<file path="src/rtl/hbf_decim_scaler.sv">
// hbf_decim_scaler: 2:1 decimator for a half-band filter output. Each kept
// sample is rounded, rescaled by 2^SHIFT and saturated to OUT_W bits, then
// staged for one cycle before entering a small first-word-fall-through FIFO.
// The block keeps a sticky saturation flag and a saturating drop counter for
// samples lost while the FIFO is full.
module hbf_decim_scaler #(
    parameter int IN_W  = 16,
    parameter int OUT_W = 8,
    parameter int SHIFT = 7,
    parameter int DEPTH = 4
) (
    input  logic                     clk,
    input  logic                     rst,
    input  logic [IN_W-1:0]          yIn,
    input  logic                     in_valid,
    input  logic                     clr,
    output logic [OUT_W-1:0]         out_data,
    output logic                     out_valid,
    input  logic                     out_ready,
    output logic [$clog2(DEPTH):0]   fill,
    output logic                     sat_flag,
    output logic [7:0]               drop_cnt
);

    localparam int PTR_W  = $clog2(DEPTH);
    localparam int FILL_W = PTR_W + 1;

    // Rounding offset and clamp limits, all at the IN_W+1 working width.
    localparam logic signed [IN_W:0] ROUND_OFS = (IN_W+1)'(1) << (SHIFT - 1);
    localparam logic signed [IN_W:0] MAX_V     = (IN_W+1)'((2 ** (OUT_W - 1)) - 1);
    localparam logic signed [IN_W:0] MIN_V     = (IN_W+1)'(-(2 ** (OUT_W - 1)));
    localparam logic [FILL_W-1:0]    FULL_LVL  = FILL_W'(DEPTH);

    logic                    phase;
    logic                    keep;
    logic signed [IN_W:0]    biased;
    logic signed [IN_W:0]    shifted;
    logic [OUT_W-1:0]        scaled;
    logic                    sat_hit;

    logic [OUT_W-1:0]        s1_data;
    logic                    s1_valid;

    logic [OUT_W-1:0]        mem [DEPTH];
    logic [PTR_W-1:0]        wr_ptr;
    logic [PTR_W-1:0]        rd_ptr;
    logic                    full;
    logic                    pop;
    logic                    push;
    logic                    drop;

    // The first valid sample after reset is kept, then every second one.
    assign keep = in_valid && !phase;

    // Sign-extend by one bit so adding the rounding offset cannot overflow.
    assign biased  = $signed({yIn[IN_W-1], yIn}) + ROUND_OFS;
    assign shifted = biased >>> SHIFT;

    // Clamp the rescaled value into the signed OUT_W range.
    always_comb begin
        // NOTE: every output of a combinational block gets a default first, so no path leaves it unassigned and no latch is inferred.
        scaled  = shifted[OUT_W-1:0];
        sat_hit = 1'b0;
        if (shifted > MAX_V) begin
            scaled  = MAX_V[OUT_W-1:0];
            sat_hit = 1'b1;
        end else if (shifted < MIN_V) begin
            scaled  = MIN_V[OUT_W-1:0];
            sat_hit = 1'b1;
        end
    end

    // Decimation phase: toggles on every valid input cycle.
    always_ff @(posedge clk or posedge rst) begin
        // NOTE: sequential state uses non-blocking assignments so every register samples pre-edge values.
        if (rst) begin
            phase <= 1'b0;
        end else if (in_valid) begin
            phase <= ~phase;
        end
    end

    // One-cycle stage register between the scaler and the FIFO.
    always_ff @(posedge clk or posedge rst) begin
        if (rst) begin
            s1_valid <= 1'b0;
            s1_data  <= '0;
        end else begin
            s1_valid <= keep;
            if (keep) begin
                s1_data <= scaled;
            end
        end
    end

    assign out_valid = (fill != '0);
    assign full      = (fill == FULL_LVL);
    assign pop       = out_valid && out_ready;
    // A pop on the same edge frees a slot, so a full FIFO still accepts.
    assign push      = s1_valid && (!full || pop);
    assign drop      = s1_valid && full && !pop;

    // FIFO pointers and occupancy; pointers wrap naturally at DEPTH.
    always_ff @(posedge clk or posedge rst) begin
        if (rst) begin
            wr_ptr <= '0;
            rd_ptr <= '0;
            fill   <= '0;
        end else begin
            if (push) begin
                wr_ptr <= wr_ptr + PTR_W'(1);
            end
            if (pop) begin
                rd_ptr <= rd_ptr + PTR_W'(1);
            end
            case ({push, pop})
                2'b10:   fill <= fill + FILL_W'(1);
                2'b01:   fill <= fill - FILL_W'(1);
                default: fill <= fill;
            endcase
        end
    end

    // FIFO storage write port.
    always_ff @(posedge clk) begin
        // NOTE: the storage array has no reset; occupancy gates what is visible, so stale entries are never read.
        if (push) begin
            mem[wr_ptr] <= s1_data;
        end
    end

    // Head of the FIFO falls through; forced to zero when empty.
    assign out_data = out_valid ? mem[rd_ptr] : '0;

    // Sticky saturation flag; a new saturation wins over a clear.
    always_ff @(posedge clk or posedge rst) begin
        if (rst) begin
            sat_flag <= 1'b0;
        end else if (keep && sat_hit) begin
            sat_flag <= 1'b1;
        end else if (clr) begin
            sat_flag <= 1'b0;
        end
    end

    // Saturating drop counter; a drop coinciding with clear restarts at one.
    always_ff @(posedge clk or posedge rst) begin
        if (rst) begin
            drop_cnt <= '0;
        end else if (drop) begin
            if (clr) begin
                drop_cnt <= 8'd1;
            end else if (drop_cnt != 8'hFF) begin
                drop_cnt <= drop_cnt + 8'd1;
            end
        end else if (clr) begin
            drop_cnt <= '0;
        end
    end

endmodule

</file>
<file path="config.mk">
export PLATFORM = asap7
export DESIGN_NAME = hbf_decim_scaler
export DESIGN_NICKNAME = d
export VERILOG_FILES = /design/src/rtl/hbf_decim_scaler.sv
export SDC_FILE = /design/constraint.sdc
export NUM_CORES = 1
export LEC_CHECK = 0
export BUFFER_PORTS_ARGS = -buffer_cell BUFx2_ASAP7_75t_R
export CAP_MARGIN = 20
export CORE_AREA = 2 2 15.2 15.4
export CORNER = BC
export DETAILED_ROUTE_END_ITERATION = 8
export DIE_AREA = 0 0 17.2 17.4
export GPL_TIMING_DRIVEN = 0
export REMOVE_ABC_BUFFERS = 1
export SETUP_SLACK_MARGIN = 50.0
export SLEW_MARGIN = 0
export SYNTH_ARGS = -nofsm -noshare
export SYNTH_HDL_FRONTEND = slang
export SYNTH_SLANG_ARGS = --single-unit
</file>
<file path="constraint.sdc">
# times in ps, capacitances in fF
create_clock -name clk -period 185 [get_ports clk]
set_input_delay 9.25 -clock clk [delete_from_list [all_inputs] [get_ports clk]]
set_output_delay 9.25 -clock clk [all_outputs]
set_load 2 [all_outputs]
</file>
<file path="asap7_excerpts/config.mk">
# From asap7/config.mk (excerpt)
# A value set with ?= is a default, which the design's own settings replace.
export DONT_USE_CELLS          = *x1p*_ASAP7* *xp*_ASAP7*
export DONT_USE_CELLS          += SDF* ICG*
export IO_PLACER_H             ?= M4
export IO_PLACER_V             ?= M5
export MIN_ROUTING_LAYER       ?= M2
export MIN_CLK_ROUTING_LAYER   ?= M4
export MAX_ROUTING_LAYER       ?= M7
</file>
<file path="asap7_excerpts/tech.lef">
# From asap7/lef/asap7_tech_1x_201209.lef (excerpt)
LAYER M2
  TYPE ROUTING ;
  DIRECTION HORIZONTAL ;
  WIDTH 0.018 ;
  PITCH 0.045 0.036 ;
END M2
LAYER M3
  TYPE ROUTING ;
  DIRECTION VERTICAL ;
  PITCH 0.036 ;
  WIDTH 0.018 ;
END M3
LAYER M4
  TYPE ROUTING ;
  DIRECTION HORIZONTAL ;
  PITCH 0.048 ;
  WIDTH 0.024 ;
END M4
LAYER M5
  TYPE ROUTING ;
  DIRECTION VERTICAL ;
  PITCH 0.048 ;
  WIDTH 0.024 ;
END M5
LAYER M6
  TYPE ROUTING ;
  DIRECTION HORIZONTAL ;
  PITCH 0.064 ;
  WIDTH 0.032 ;
END M6
LAYER M7
  TYPE ROUTING ;
  DIRECTION VERTICAL ;
  PITCH 0.064 ;
  WIDTH 0.032 ;
  TYPE ROUTING ;
  DIRECTION VERTICAL ;
END M7
# From asap7/lef/asap7sc7p5t_28_R_1x_220121a.lef (excerpt)
SITE asap7sc7p5t
  CLASS CORE ;
  SIZE 0.054 BY 0.270 ;
END asap7sc7p5t
</file>
<file path="asap7_excerpts/setRC.tcl">
# From asap7/setRC.tcl (excerpt)
# kohm/um and fF/um, for estimates until the routed wires are extracted.
set_layer_rc -layer M2 -resistance 4.62311E-02 -capacitance 1.84542E-01
set_layer_rc -layer M3 -resistance 3.63251E-02 -capacitance 1.53955E-01
set_layer_rc -layer M4 -resistance 2.03083E-02 -capacitance 1.89434E-01
set_layer_rc -layer M5 -resistance 1.93005E-02 -capacitance 1.71593E-01
set_layer_rc -layer M6 -resistance 1.18619E-02 -capacitance 1.76146E-01
set_layer_rc -layer M7 -resistance 1.25311E-02 -capacitance 1.47030E-01
set_wire_rc -signal -resistance 3.23151E-02 -capacitance 1.73323E-01
set_wire_rc -clock -resistance 5.13971E-02 -capacitance 1.44549E-01
</file>
<file path="asap7_excerpts/cells.lib">
/* Parts of the Liberty data used for synthesis and timing (excerpt, values as in the source). It
   holds, for a selection of cell families, the type with the most instances after synthesis of run
   1. It also covers part of the worst setup path after layout of run 1. Delay tables are given for
   some arcs of that path. Where several tables fit an arc's edges, the slowest sets its delay;
   tables that set no delay on this path are left out. Units and nominal conditions, the same in
   each file, are given once. Other cells, attributes and tables are omitted. */
/* asap7/lib/NLDM/asap7sc7p5t_AO_RVT_FF_nldm_211120.lib.gz */
library (asap7sc7p5t_AO_RVT_FF_nldm_211120) {
  delay_model : table_lookup;
  capacitive_load_unit (1,ff);
  leakage_power_unit : "1pW";
  time_unit : "1ps";
  voltage_unit : "1V";
  nom_temperature : 0;
  nom_voltage : 0.77;
  operating_conditions (PVT_0P77V_0C) {
    process : 1;
    temperature : 0;
    voltage : 0.77;
  }
  cell (AOI21x1_ASAP7_75t_R) {
    area : 0.11664;
    leakage_power () {
      value : 80.7926;
    }
    pin (Y) {
      direction : output;
      function : "(!A1 * !B) + (!A2 * !B)";
      max_capacitance : 23.04;
    }
    pin (A1) {
      direction : input;
      capacitance : 1.23979;
      rise_capacitance : 1.22328;
      fall_capacitance : 1.23979;
    }
    pin (A2) {
      direction : input;
      capacitance : 1.08977;
      rise_capacitance : 1.08884;
      fall_capacitance : 1.08977;
    }
    pin (B) {
      direction : input;
      capacitance : 1.24162;
      rise_capacitance : 1.24162;
      fall_capacitance : 1.23913;
    }
  }
}
/* asap7/lib/NLDM/asap7sc7p5t_INVBUF_RVT_FF_nldm_220122.lib.gz */
library (asap7sc7p5t_INVBUF_RVT_FF_nldm_211120) {
  cell (BUFx2_ASAP7_75t_R) {
    area : 0.0729;
    leakage_power () {
      value : 86.9786;
    }
    pin (Y) {
      direction : output;
      function : "A";
      max_capacitance : 92.16;
    }
    pin (A) {
      direction : input;
      capacitance : 0.577042;
      rise_capacitance : 0.577042;
      fall_capacitance : 0.576706;
    }
  }
  cell (INVx1_ASAP7_75t_R) {
    area : 0.04374;
    leakage_power () {
      value : 32.6162;
    }
    pin (Y) {
      direction : output;
      function : "!A";
      max_capacitance : 46.08;
    }
    pin (A) {
      direction : input;
      capacitance : 0.683716;
      rise_capacitance : 0.683678;
      fall_capacitance : 0.683716;
    }
  }
}
/* asap7/lib/NLDM/asap7sc7p5t_OA_RVT_FF_nldm_211120.lib.gz */
library (asap7sc7p5t_OA_RVT_FF_nldm_211120) {
  lu_table_template (delay_template_7x7_x1) {
    variable_1 : input_net_transition;
    variable_2 : total_output_net_capacitance;
  }
  cell (OA211x2_ASAP7_75t_R) {
    area : 0.11664;
    pin (Y) {
      direction : output;
      function : "(A1 * B * C) + (A2 * B * C)";
      max_capacitance : 92.16;
      timing () {
        related_pin : "C";
        timing_sense : positive_unate;
        timing_type : combinational;
        when : "(A1 * A2 * B)";
        cell_fall (delay_template_7x7_x1) {
          index_1 ("5, 10, 20, 40, 80, 160, 320");
          index_2 ("1.44, 2.88, 5.76, 11.52, 23.04, 46.08, 92.16");
          values ( \
            "27.1437, 30.0481, 34.6625, 42.3958, 56.3538, 83.3534, 137.074", \
            "28.6706, 31.5883, 36.2155, 43.9349, 57.895, 84.929, 138.605", \
            "31.9513, 34.8739, 39.486, 47.2416, 61.2327, 88.2592, 141.959", \
            "39.046, 41.9706, 46.5695, 54.2892, 68.2576, 95.2904, 148.977", \
            "51.105, 54.2167, 59.0118, 66.8086, 80.8461, 107.709, 161.442", \
            "68.6112, 72.0345, 77.2663, 85.5249, 99.8177, 126.838, 180.398", \
            "94.7547, 98.6063, 104.514, 113.382, 128.08, 155.176, 208.584" \
          );
        }
      }
    }
    pin (A1) {
      direction : input;
      capacitance : 0.541166;
      rise_capacitance : 0.536639;
      fall_capacitance : 0.541166;
    }
    pin (A2) {
      direction : input;
      capacitance : 0.570419;
      rise_capacitance : 0.570067;
      fall_capacitance : 0.570419;
    }
    pin (B) {
      direction : input;
      capacitance : 0.437017;
      rise_capacitance : 0.437017;
      fall_capacitance : 0.430291;
    }
    pin (C) {
      direction : input;
      capacitance : 0.447261;
      rise_capacitance : 0.447261;
      fall_capacitance : 0.439142;
    }
  }
}
/* asap7/lib/NLDM/asap7sc7p5t_SIMPLE_RVT_FF_nldm_211120.lib.gz */
library (asap7sc7p5t_SIMPLE_RVT_FF_nldm_250407) {
  cell (NAND2x1_ASAP7_75t_R) {
    area : 0.08748;
    cell_leakage_power : 73.0228;
    leakage_power () {
      value : 73.0228;
    }
    pin (Y) {
      direction : output;
      function : "(!A) + (!B)";
      max_capacitance : 46.08;
    }
    pin (A) {
      direction : input;
      capacitance : 1.07898;
      rise_capacitance : 1.07898;
      fall_capacitance : 1.04531;
    }
    pin (B) {
      direction : input;
      capacitance : 1.08055;
      rise_capacitance : 1.07894;
      fall_capacitance : 1.08055;
    }
  }
}
/* asap7/lib/NLDM/asap7sc7p5t_SEQ_RVT_FF_nldm_220123.lib */
library (asap7sc7p5t_SEQ_RVT_FF_nldm_220123) {
  lu_table_template (delay_template_7x7) {
    variable_1 : input_net_transition;
    variable_2 : total_output_net_capacitance;
  }
  cell (DFFASRHQNx1_ASAP7_75t_R) {
    area : 0.37908;
    pin (QN) {
      direction : output;
      function : "IQN";
      max_capacitance : 46.08;
      timing () {
        related_pin : "CLK";
        timing_sense : non_unate;
        timing_type : rising_edge;
        cell_rise (delay_template_7x7) {
          index_1 ("5, 10, 20, 40, 80, 160, 320");
          index_2 ("0.72, 1.44, 2.88, 5.76, 11.52, 23.04, 46.08");
          values ( \
            "36.9439, 40.4758, 46.3054, 55.9834, 72.4464, 103.23, 163.707", \
            "38.459, 42.001, 47.8334, 57.5094, 74.0094, 104.727, 165.441", \
            "41.1668, 44.7092, 50.5411, 60.2201, 76.7139, 107.432, 168.159", \
            "45.1073, 48.6359, 54.4694, 64.1477, 80.6348, 111.372, 172.001", \
            "50.24, 53.786, 59.6159, 69.2883, 85.7843, 116.456, 177.253", \
            "56.9003, 60.432, 66.263, 75.9417, 92.3965, 123.158, 183.723", \
            "64.9872, 68.507, 74.3301, 83.9773, 100.474, 131.281, 191.669" \
          );
        }
      }
    }
    pin (CLK) {
      direction : input;
      capacitance : 0.503152;
      rise_capacitance : 0.503152;
      fall_capacitance : 0.502958;
    }
    pin (D) {
      direction : input;
      capacitance : 0.623429;
      rise_capacitance : 0.623429;
      fall_capacitance : 0.620511;
    }
    pin (RESETN) {
      direction : input;
      capacitance : 0.802909;
      rise_capacitance : 0.802909;
      fall_capacitance : 0.800303;
    }
    pin (SETN) {
      direction : input;
      capacitance : 1.16446;
      rise_capacitance : 1.16211;
      fall_capacitance : 1.16446;
    }
    ff (IQN,IQNN) {
      clear : "!SETN";
      clocked_on : "CLK";
      next_state : "!D";
      preset : "!RESETN";
    }
  }
  cell (DFFHQNx1_ASAP7_75t_R) {
    area : 0.2916;
    leakage_power () {
      value : 150.698;
    }
    pin (QN) {
      direction : output;
      function : "IQN";
      max_capacitance : 46.08;
    }
    pin (CLK) {
      direction : input;
      capacitance : 0.52201;
      rise_capacitance : 0.517449;
      fall_capacitance : 0.52201;
    }
    pin (D) {
      direction : input;
      capacitance : 0.62135;
      rise_capacitance : 0.62135;
      fall_capacitance : 0.619256;
    }
    ff (IQN,IQNN) {
      clocked_on : "CLK";
      next_state : "!D";
    }
  }
}
</file>
# The excerpt's cells in the synthesized netlist of run 1
[synth_cells_by_type] cell="INVx1" n=39 total_area_um2=1.706
[synth_cells_by_type] cell="AOI21x1" n=38 total_area_um2=4.432
[synth_cells_by_type] cell="DFFHQNx1" n=32 total_area_um2=9.331
[synth_cells_by_type] cell="DFFASRHQNx1" n=26 total_area_um2=9.856
[synth_cells_by_type] cell="NAND2x1" n=26 total_area_um2=2.274
[synth_cells_by_type] cell="BUFx2" n=24 total_area_um2=1.750
[synth_cells_by_type] cell="OA211x2" n=19 total_area_um2=2.216
[synth_cells_by_type] cell="other types (29)" n=145 total_area_um2=16.286
[synth_cells_by_type] cell="all cells" n=349 total_area_um2=47.852

# Cell delays on the worst setup path of the routed design of run 1
# Loads are pin plus wire capacitance. Wire resistance can move a delay away from a plain table lookup.
[layout_path_start] path_type="reg-to-output" launch_clk_at_ps=45.0
[layout_path_arcs] cell="DFFASRHQNx1" pins="CLK->QN" edges="rise->rise" input_wire_delay_ps=0.0 input_slew_ps=14.6 fanout=1 load_fF=1.40 cell_delay_ps=43.0 out_arrival_ps=88.0
[layout_path_arcs] cell="BUFx6f" pins="A->Y" edges="rise->rise" input_wire_delay_ps=0.1 input_slew_ps=18.0 fanout=5 load_fF=7.71 cell_delay_ps=17.1 out_arrival_ps=105.2
[layout_path_arcs] cell="BUFx12f" pins="A->Y" edges="rise->rise" input_wire_delay_ps=0.7 input_slew_ps=12.0 fanout=8 load_fF=10.66 cell_delay_ps=14.2 out_arrival_ps=120.2
[layout_path_arcs] cell="NAND2x1" pins="B->Y" edges="rise->fall" input_wire_delay_ps=2.6 input_slew_ps=13.6 fanout=1 load_fF=0.53 cell_delay_ps=6.2 out_arrival_ps=128.9
[layout_path_arcs] cell="OA211x2" pins="C->Y" edges="fall->fall" input_wire_delay_ps=0.0 input_slew_ps=7.3 fanout=1 load_fF=1.28 cell_delay_ps=27.5 out_arrival_ps=156.5
[layout_path_arcs] cell="OA21x2" pins="A1->Y" edges="fall->fall" input_wire_delay_ps=0.2 input_slew_ps=10.7 fanout=1 load_fF=1.39 cell_delay_ps=18.1 out_arrival_ps=174.7
[layout_path_arcs] cell="BUFx6f" pins="A->Y" edges="fall->fall" input_wire_delay_ps=0.1 input_slew_ps=7.9 fanout=1 load_fF=2.41 cell_delay_ps=12.3 out_arrival_ps=187.1
[layout_capture] arrival_ps=187.5 required_time_ps=175.8 setup_slack_ps=-11.7

==> results.json, run 1 <==
{
  "status": "complete, but fails checks",
  "violations": "setup timing",
  "clkTransAtPathRegs_ps": 15,
  "grt_usage_pct": 4.47,
  "placed_area_um2": 51.8,
  "ioPinCount": 42,
  "relSlewSlack_pct": 48.9,
  "initialDrtViolationCount": 118,
  "r2r-start": "drop_cnt[4]$_DFFE_PP0P_",
  "insertion_delay_ps": 46,
  "htree_levels": 3,
  "crit_required_ps": 176,
  "fin_util_pct": 37.9,
  "rows": 49,
  "synth.distinct_cells": 36,
  "rsz0062_at_grt": "true",
  "p_per_area_mw_per_mm2": 43100,
  "fin_area_um2": 65.8,
  "synthCells": 349,
  "synthTopCellsByArea": "DFFASRHQNx1, DFFHQNx1, AOI21x1",
  "cts_tree": "done",
  "route.vias.total": 3719,
  "finalWeightedCongestion": 0.505,
  "drt_drc_violations_left": 0,
  "fin_skew_ps": 2.58,
  "synthArstFlopShare_pct": 44.8,
  "ant_nets": 0,
  "die_h_um": 17.4,
  "p_leak_nw": 40.1,
  "final_common_cell": "BUFx3",
  "r2r_end": "drop_cnt[4]$_DFFE_PP0P_",
  "dp_hpwl_um": 662,
  "dr.pass1.iters": 4,
  "grt_remaining_overflow": 0,
  "antenna-diode-count": 0,
  "arrival_ps": 187,
  "synth-seq-cells": 58,
  "die_w_um": 17.2,
  "synth_flop_cell": "DFFHQNx1",
  "startpoint": "rd_ptr[0]$_DFFE_PP0P_",
  "drv_cap": 0,
  "final.setup.tns_ps": -85.2,
  "drv_slew": 0,
  "hold_path_class": "in2async",
  "core_area_um2": 174,
  "synth_top_area_share_pct": 20.6,
  "place_ws_ps": -75.1,
  "yosysSeqAreaShare_pct": 40.1,
  "yosysTopAreaCell": "DFFASRHQNx1",
  "finalCritPeriodShare_pct": 106,
  "initial_core_util_pct": 27.6,
  "avgSynthCellArea_um2": 0.137,
  "hold_violations": 0,
  "worstSetupEndpointType": "output port",
  "cts.root.buffer_cell": "BUFx4",
  "layout_common_cells": "BUFx3, AOI21x1, INVx1, DFFHQNx1, BUFx6f",
  "worst-r2r-setup-slack_ps": 4,
  "critPathLaunchType": "flop",
  "fin_crit_ps": 197,
  "setup_ws_ps": -11.7,
  "setup_violations": 8,
  "drive_gt1_share_pct": 47.8,
  "via_per_inst": 6.49,
  "die-area_um2": 299,
  "worst_pin_slew_ps": 164,
  "vdd_drop_max_uv": 7980,
  "crit_path_max_fanout": 8,
  "synth_compound_area_share_pct": 24.3,
  "synth-simple-area-share_pct": 22.3,
  "grt_start_max_net_pins": 27,
  "synth-warning-count": 1,
  "reg2reg_depth": 4,
  "totalWireLength_mm": 1.12,
  "synth_comb_area_leader": "compound AO/OA/AOI/OAI gates",
  "port_buffers": 35,
  "wire_per_inst_um": 1.96,
  "synth_xor_area_share_pct": 3.02,
  "synthAdderAreaFrac_pct": 0.823,
  "grt_first_pass_wirelength_mm": 1.75,
  "holdWs_ps": 3.60,
  "grt_pass1_vias": 3450,
  "netlist_area_um2": 47.9,
  "cts.sinks": 58,
  "cts_buffer_depth": 2,
  "cp-endpoint": "out_data[2]",
  "area_growth_syn_to_layout_pct": 37.6,
  "fmax_ghz": 5.08,
  "critPathKind": "reg2out",
  "fin_nets": 491,
  "cts_made_buffers": 9
}
## flip-flops by register name, indices dropped and copies added, names as in the netlist
| register | cells |
|---|---|
| mem | 32 |
| drop_cnt | 8 |
| s1_data | 8 |
| fill | 3 |
| rd_ptr | 2 |
| wr_ptr | 2 |
| phase | 1 |
| s1_valid | 1 |
| sat_flag | 1 |
## critical path, cell delays in order (launching register included)
cell and delay, ps:
DFFASRHQNx1 43, BUFx6f 17, BUFx12f 14, NAND2x1 6, OA211x2 28, OA21x2 18
BUFx6f 12
## cell type report
cell class,instances,area (um^2)
fill,787,108
multi-input combinational,221,27.5
sequential,58,19.2
timing repair buffer,111,11.3
tap,98,2.86
inverter,42,2.11
clock buffer,14,1.57
tie,26,1.14
clock inverter,2,0.117
timing repair inverter,1,0.0583
## through the flow
stage / power, mW / cells
after floorplan: 1.75 / 343
after global placement: 1.95 / 476
after detailed placement: 1.97 / 476
after CTS: 2.76 / 558
after global routing: 2.93 / 573
final: 2.84 / 573
## worst min-delay path by stage
stage | start | end | slack, ps | cells past startpoint
2_1_floorplan | clr | drop_cnt[7]$_DFFE_PP0P_ | 3 | 1
3_3_place_gp | clr | drop_cnt[7]$_DFFE_PP0P_ | 19 | 2
3_5_place_dp | clr | drop_cnt[7]$_DFFE_PP0P_ | 20 | 2
4_1_cts | yIn[15] | s1_data[1]$_DFFE_PP0P_ | 2 | 4
5_1_grt | yIn[15] | s1_data[1]$_DFFE_PP0P_ | 3 | 4
6_report | rst | phase$_DFFE_PP0P_ | 4 | 2
## cell usage after synthesis, types with 5 or more instances
master       instances
INVx1               39
AOI21x1             38
DFFHQNx1            32
DFFASRHQNx1         26
NAND2x1             26
BUFx2               24
OA211x2             19
AND4x1              18
AND5x1              18
OA21x2              15
AND3x1              12
AO21x1              11
OR4x1               10
NOR2x1               6
AND2x2               5
XNOR2x2              5
## logic make-up after synthesis
logic type                 after synthesis
adders and majority gates                3
AOI/OAI and AO/OA                       98
other                                    1
and+or+nand+nor                        107
DFF                                     58
xor gates and xnor gates                 9
buffers and inverters                   73
## repair_timing
action	CTS	global route
gates cloned	8	1
setup buffers	46	14
hold buffers	12	0
gates resized for setup	94	13
pin swaps	64	28
endpoints found under the hold margin	13	0
endpoints found under the setup margin	73	70
## per-layer routing
layer,vias to the layer above,global-route usage (%),wire [um]
M1,1477,-,-
M2,2020,9.31,426
M3,198,9.59,586
M4,24,1.38,86
M5,0,1.27,22
M6,0,0,0
M7,-,0,0
## power by group
| part | internal (mW) | total [mW] | leakage (nW) | switching [mW] |
|---|---|---|---|---|
| clock network | 0.201 | 0.376 | 1.28 | 0.175 |
| registers | 0.770 | 0.965 | 7.39 | 0.195 |
| logic | 0.820 | 1.50 | 31.4 | 0.677 |
| total | 1.79 | 2.84 | 40.1 | 1.05 |
No activity file was read; power rests on OpenSTA's default activity.
==> run 2, diff against run 1 <==
--- a/config.mk
+++ b/config.mk
@@ -7,10 +7,10 @@
 export LEC_CHECK = 0
 export BUFFER_PORTS_ARGS = -buffer_cell BUFx2_ASAP7_75t_R
 export CAP_MARGIN = 20
-export CORE_AREA = 2 2 15.2 15.4
+export CORE_AREA = 2 2 14 14.2
 export CORNER = BC
 export DETAILED_ROUTE_END_ITERATION = 8
-export DIE_AREA = 0 0 17.2 17.4
+export DIE_AREA = 0 0 16 16.2
 export GPL_TIMING_DRIVEN = 0
 export REMOVE_ABC_BUFFERS = 1
 export SETUP_SLACK_MARGIN = 50.0
==> results.json, run 2 (same netlist as run 1, synthesis figures left out) <==
{
  "reg_top3": "mem (32), drop_cnt (8), s1_data (8)",
  "cts.sinks": 58,
  "relSlewSlack_pct": 48.4,
  "fin_crit_ps": 197,
  "rsz0062_at_grt": "true",
  "critPathLaunchType": "flop",
  "grt_remaining_overflow": 0,
  "place_ws_ps": -76.2,
  "drv_cap": 0,
  "die_w_um": 16,
  "top_register": "mem",
  "via_per_inst": 6.76,
  "die_h_um": 16.2,
  "route.m4.wl_um": 102,
  "largest_reg_flops": 32,
  "dp_hpwl_um": 634,
  "core_area_um2": 142,
  "die-area_um2": 259,
  "grt_first_pass_wirelength_mm": 1.78,
  "cts_tree": "done",
  "crit_required_ps": 176,
  "drive_gt1_share_pct": 46.9,
  "wl_m3_um": 595,
  "ioPinCount": 42,
  "p_leak_nw": 40.7,
  "insertion_delay_ps": 45,
  "rows": 44,
  "initialDrtViolationCount": 67,
  "finalWeightedCongestion": 0.518,
  "final_common_cell": "BUFx3",
  "crit_buf_inv": 3,
  "worstSetupEndpointType": "output port",
  "worst_pin_slew_ps": 165,
  "p_total_mw": 2.79,
  "area_growth_syn_to_layout_pct": 35.6,
  "fin_skew_ps": 2.73,
  "cp_cell_sequence": "BUFx6f -> BUFx12f -> NAND2x1 -> OA211x2 -> OA21x2 -> BUFx3",
  "antenna-diode-count": 0,
  "grt_start_max_net_pins": 27,
  "max_stage_delay_ps": 43,
  "wl_m2_um": 427,
  "dr.pass1.iters": 3,
  "ant_nets": 0,
  "hold_violations": 0,
  "critPathTopFamily": "buffers and inverters",
  "crit_path_top_delay_cell": "DFFASRHQNx1",
  "vdd_drop_max_uv": 8760,
  "cts_made_buffers": 9,
  "setup_ws_ps": -12.2,
  "drv_slew": 0,
  "htree_levels": 3,
  "finalCritPeriodShare_pct": 107,
  "drt_drc_violations_left": 0,
  "cts.root.buffer_cell": "BUFx4",
  "grt_pass1_vias": 3503,
  "layout_common_cells": "BUFx3, AOI21x1, INVx1",
  "port_buffers": 35,
  "clkTransAtPathRegs_ps": 16,
  "critPathKind": "reg2out",
  "status": "complete, but fails checks",
  "setup_violations": 10,
  "wire_per_inst_um": 2.04,
  "holdWs_ps": 1.79,
  "arrival_ps": 188,
  "route.vias.total": 3807,
  "grt_usage_pct": 5.27,
  "fmax_ghz": 5.07,
  "totalWireLength_mm": 1.15,
  "hold_path_class": "in2reg",
  "cts_buffer_depth": 2,
  "crit_path_max_fanout": 8,
  "violations": "setup timing",
  "initial_core_util_pct": 33.8,
  "fin_nets": 491,
  "p_per_area_mw_per_mm2": 43100
}
run 2: changes by cell type in the layout (fill, tap and decap cells not counted), sizes merged:
cell and delta:
BUF -1, OR4 -1, INV +2
run 2: repair_timing:
item,CTS,global route
hold endpoints to repair,13,0
pin swaps,57,25
gates cloned,7,1
resized for setup,83,17
hold buffers,10,0
setup endpoints to repair,72,66
setup buffers,54,9
run 2: final timing paths:
check                                 startpoint                      end  slack (ps)  cells past startpoint
setup / recovery           rd_ptr[0]$_DFFE_PP0P_              out_data[0]         -12                      6
hold / removal                            yIn[8]   s1_data[1]$_DFFE_PP0P_           2                      4
setup reg to reg             fill[2]$_DFFE_PP0P_  drop_cnt[6]$_DFFE_PP0P_          -4                      5
hold reg to reg              mem[1][4]$_DFFE_PP_      mem[1][4]$_DFFE_PP_          36                      1
max in group asynchronous                    rst    rd_ptr[1]$_DFFE_PP0P_         155                      2
min in group asynchronous                    rst        phase$_DFFE_PP0P_           2                      2
run 2: layout make-up:
| class | instances | area (um^2) |
|---|---|---|
| clock buffers | 12 | 1.39 |
| repair inverters | 1 | 0.0437 |
| well taps | 88 | 2.57 |
| clock inverters | 4 | 0.292 |
| multi-input cells | 220 | 26.8 |
| tie cells | 26 | 1.14 |
| flip-flops and latches | 58 | 19.2 |
| repair buffers | 112 | 11.4 |
| inverters | 42 | 2.10 |
| fillers | 683 | 76.9 |
run 2: tightest hold or removal path, cell delays in order:
cell,delay (ps)
BUFx2,14
XNOR2x2,16
AO21x1,11
AOI22x1,8
run 2: per-layer routing:
metal	vias to the layer above	part of all wire, %	track usage, %
M5	0	2.0	1.54
M3	212	52	11.2
M6	0	0	0
M7	-	0	0
M4	30	8.9	1.83
M2	2090	37	10.8
M1	1475	-	-
run 2: per-stage QoR:
stage / setup TNS, ps / instance area, um^2 / instances / utilization [%]
after CTS: -92.6 / 63.1 / 553 / 44.5
after global placement: -2318 / 51.5 / 466 / 36.3
after floorplan: -1179 / 46.4 / 343 / -
final: -90.6 / 64.9 / 563 / 45.8
after detailed placement: -2426 / 51.5 / 466 / 36.3
after global routing: -151 / 64.9 / 563 / 45.8
run 2: power by group:
part,leakage [nW],switching (mW),internal (mW)
clock,1.28,0.186,0.189
combinational,32.1,0.678,0.784
sequential,7.39,0.188,0.770
total,40.7,1.05,1.74
==> run 3, diff against run 2 <==
--- a/config.mk
+++ b/config.mk
@@ -7,10 +7,10 @@
 export LEC_CHECK = 0
 export BUFFER_PORTS_ARGS = -buffer_cell BUFx2_ASAP7_75t_R
 export CAP_MARGIN = 20
-export CORE_AREA = 2 2 14 14.2
+export CORE_AREA = 2 2 14.8 15
 export CORNER = BC
 export DETAILED_ROUTE_END_ITERATION = 8
-export DIE_AREA = 0 0 16 16.2
+export DIE_AREA = 0 0 16.8 17
 export GPL_TIMING_DRIVEN = 0
 export REMOVE_ABC_BUFFERS = 1
 export SETUP_SLACK_MARGIN = 50.0
==> results.json, run 3 (same netlist as run 1, synthesis figures left out) <==
{
  "status": "complete, but fails checks",
  "violations": "setup timing",
  "cts.root.buffer_cell": "BUFx4",
  "hold_violations": 0,
  "cts.sinks": 58,
  "crit_path_top_delay_cell": "DFFASRHQNx1",
  "reg2reg_depth": 5,
  "final_common_cell": "BUFx3",
  "htree_levels": 3,
  "layout_common_cells": "BUFx3, AOI21x1, BUFx6f",
  "rows": 47,
  "cp_cell_sequence": "BUFx6f -> NAND2x1 -> OA211x2 -> OA21x2 -> BUFx6f",
  "hold_end": "s1_data[1]$_DFFE_PP0P_",
  "totalWireLength_mm": 1.11,
  "min_from": "yIn[15]",
  "finalCritPeriodShare_pct": 106,
  "port_buffers": 35,
  "grt_remaining_overflow": 0,
  "rsz0062_at_grt": "true",
  "dp_hpwl_um": 656,
  "hold_path_class": "in2reg",
  "grt_first_pass_wirelength_mm": 1.75,
  "holdWs_ps": 2.52,
  "dp.cells": 472,
  "vdd_drop_max_uv": 8630,
  "antenna-diode-count": 0,
  "cts_buffer_depth": 2,
  "fin_area_um2": 66.1,
  "initial_core_util_pct": 29.6,
  "r2r-start": "fill[2]$_DFFE_PP0P_",
  "largest_reg_flops": 32,
  "p_leak_nw": 41.9,
  "hold_depth": 4,
  "drv_slew": 0,
  "reg_top3": "mem (32), drop_cnt (8), s1_data (8)",
  "setup_violations": 10,
  "clkTransAtPathRegs_ps": 14,
  "max_stage_delay_ps": 48,
  "crit_path_max_fanout": 16,
  "die_h_um": 17,
  "drv_cap": 0,
  "cts_made_buffers": 9,
  "worst_pin_slew_ps": 167,
  "ioPinCount": 42,
  "arrival_ps": 187,
  "p_total_mw": 2.82,
  "drive_gt1_share_pct": 48.2,
  "worstSetupEndpointType": "output port",
  "initialDrtViolationCount": 79,
  "cts_tree": "done",
  "grt_pass1_vias": 3506,
  "drt_drc_violations_left": 0,
  "route.m4.wl_um": 89,
  "wl_m3_um": 570,
  "grt_usage_pct": 4.70,
  "p_per_area_mw_per_mm2": 42600,
  "placed_area_um2": 51.7,
  "wl_m2_um": 428,
  "setup_ws_ps": -10.9,
  "fin_skew_ps": 2.44,
  "top_register": "mem",
  "fin_nets": 489,
  "dr.pass1.iters": 4,
  "finalWeightedCongestion": 0.520,
  "route.vias.total": 3781,
  "ant_nets": 0,
  "relSlewSlack_pct": 47.8,
  "final_cells": 567,
  "via_per_inst": 6.67,
  "insertion_delay_ps": 45,
  "wire_per_inst_um": 1.95,
  "grt_start_max_net_pins": 27,
  "cp_common_cell": "BUFx6f",
  "fmax_ghz": 5.11,
  "fin_crit_ps": 196,
  "area_growth_syn_to_layout_pct": 38.1,
  "crit_required_ps": 176,
  "critPathKind": "reg2out",
  "r2r_end": "mem[2][0]$_DFFE_PP_",
  "die-area_um2": 286,
  "critPathLaunchType": "flop",
  "core_area_um2": 162,
  "worst-r2r-setup-slack_ps": -1,
  "die_w_um": 16.8
}
==> run 3: power breakdown <==
group / switching, mW / total, mW / internal (mW)
Combinational: 0.677 / 1.51 / 0.834
Sequential: 0.198 / 0.968 / 0.770
Clock: 0.176 / 0.338 / 0.162
==> run 3: area by class of cell <==
cell class | instances | area (um^2)
multi-input combinational | 221 | 27.6
sequential | 58 | 19.2
clock inverter | 3 | 0.190
timing repair buffer | 110 | 11.8
tie | 26 | 1.14
tap | 94 | 2.74
fill | 742 | 95.6
inverter | 42 | 2.19
clock buffer | 13 | 1.30
==> run 3: per-layer routing <==
metal  share of wire, %  global-route usage, %
M7                    0                      0
M6                    0                      0
M5                  1.8                   1.23
M4                  8.0                   1.63
M3                   51                   9.81
M2                   39                   10.0
==> run 3: worst max-delay path by stage <==
stage,from,endpoint,slack [ps],cells after the start
after floorplan,s1_valid$_DFF_PP0_,drop_cnt[3]$_DFFE_PP0P_,-50,4
after global placement,s1_valid$_DFF_PP0_,drop_cnt[3]$_DFFE_PP0P_,-73,4
after detailed placement,s1_valid$_DFF_PP0_,drop_cnt[3]$_DFFE_PP0P_,-76,4
after CTS,rd_ptr[1]$_DFFE_PP0P_,out_data[1],-11,4
after global routing,rd_ptr[1]$_DFFE_PP0P_,out_data[7],-17,4
final,rd_ptr[0]$_DFFE_PP0P_,out_data[4],-11,5
==> run 3: timing repair <==
item | in CTS | in global routing
endpoints found under the setup margin | 73 | 69
setup buffers | 47 | 15
pin swaps | 57 | 23
hold endpoints to repair | 13 | 1
hold buffers | 11 | 1
cloned | 4 | 1
gates resized for setup | 102 | 14
==> run 3: worst max-delay path: cells and delay by family, from the launching register on <==
family,cells,cell delay [ps]
simple gates,1,7
compound gates,2,46
flops,1,48
buf+inv,2,35
==> run 3: stage by stage <==
step / utilization [%] / setup WS [ps] / TNS, ps
floorplan: - / -50.0 / -1179
global placement: 32.0 / -72.9 / -2190
detailed placement: 32.0 / -75.6 / -2290
CTS: 39.6 / -10.8 / -82.6
global route: 40.9 / -17.1 / -138
finish: 40.9 / -10.9 / -77.7
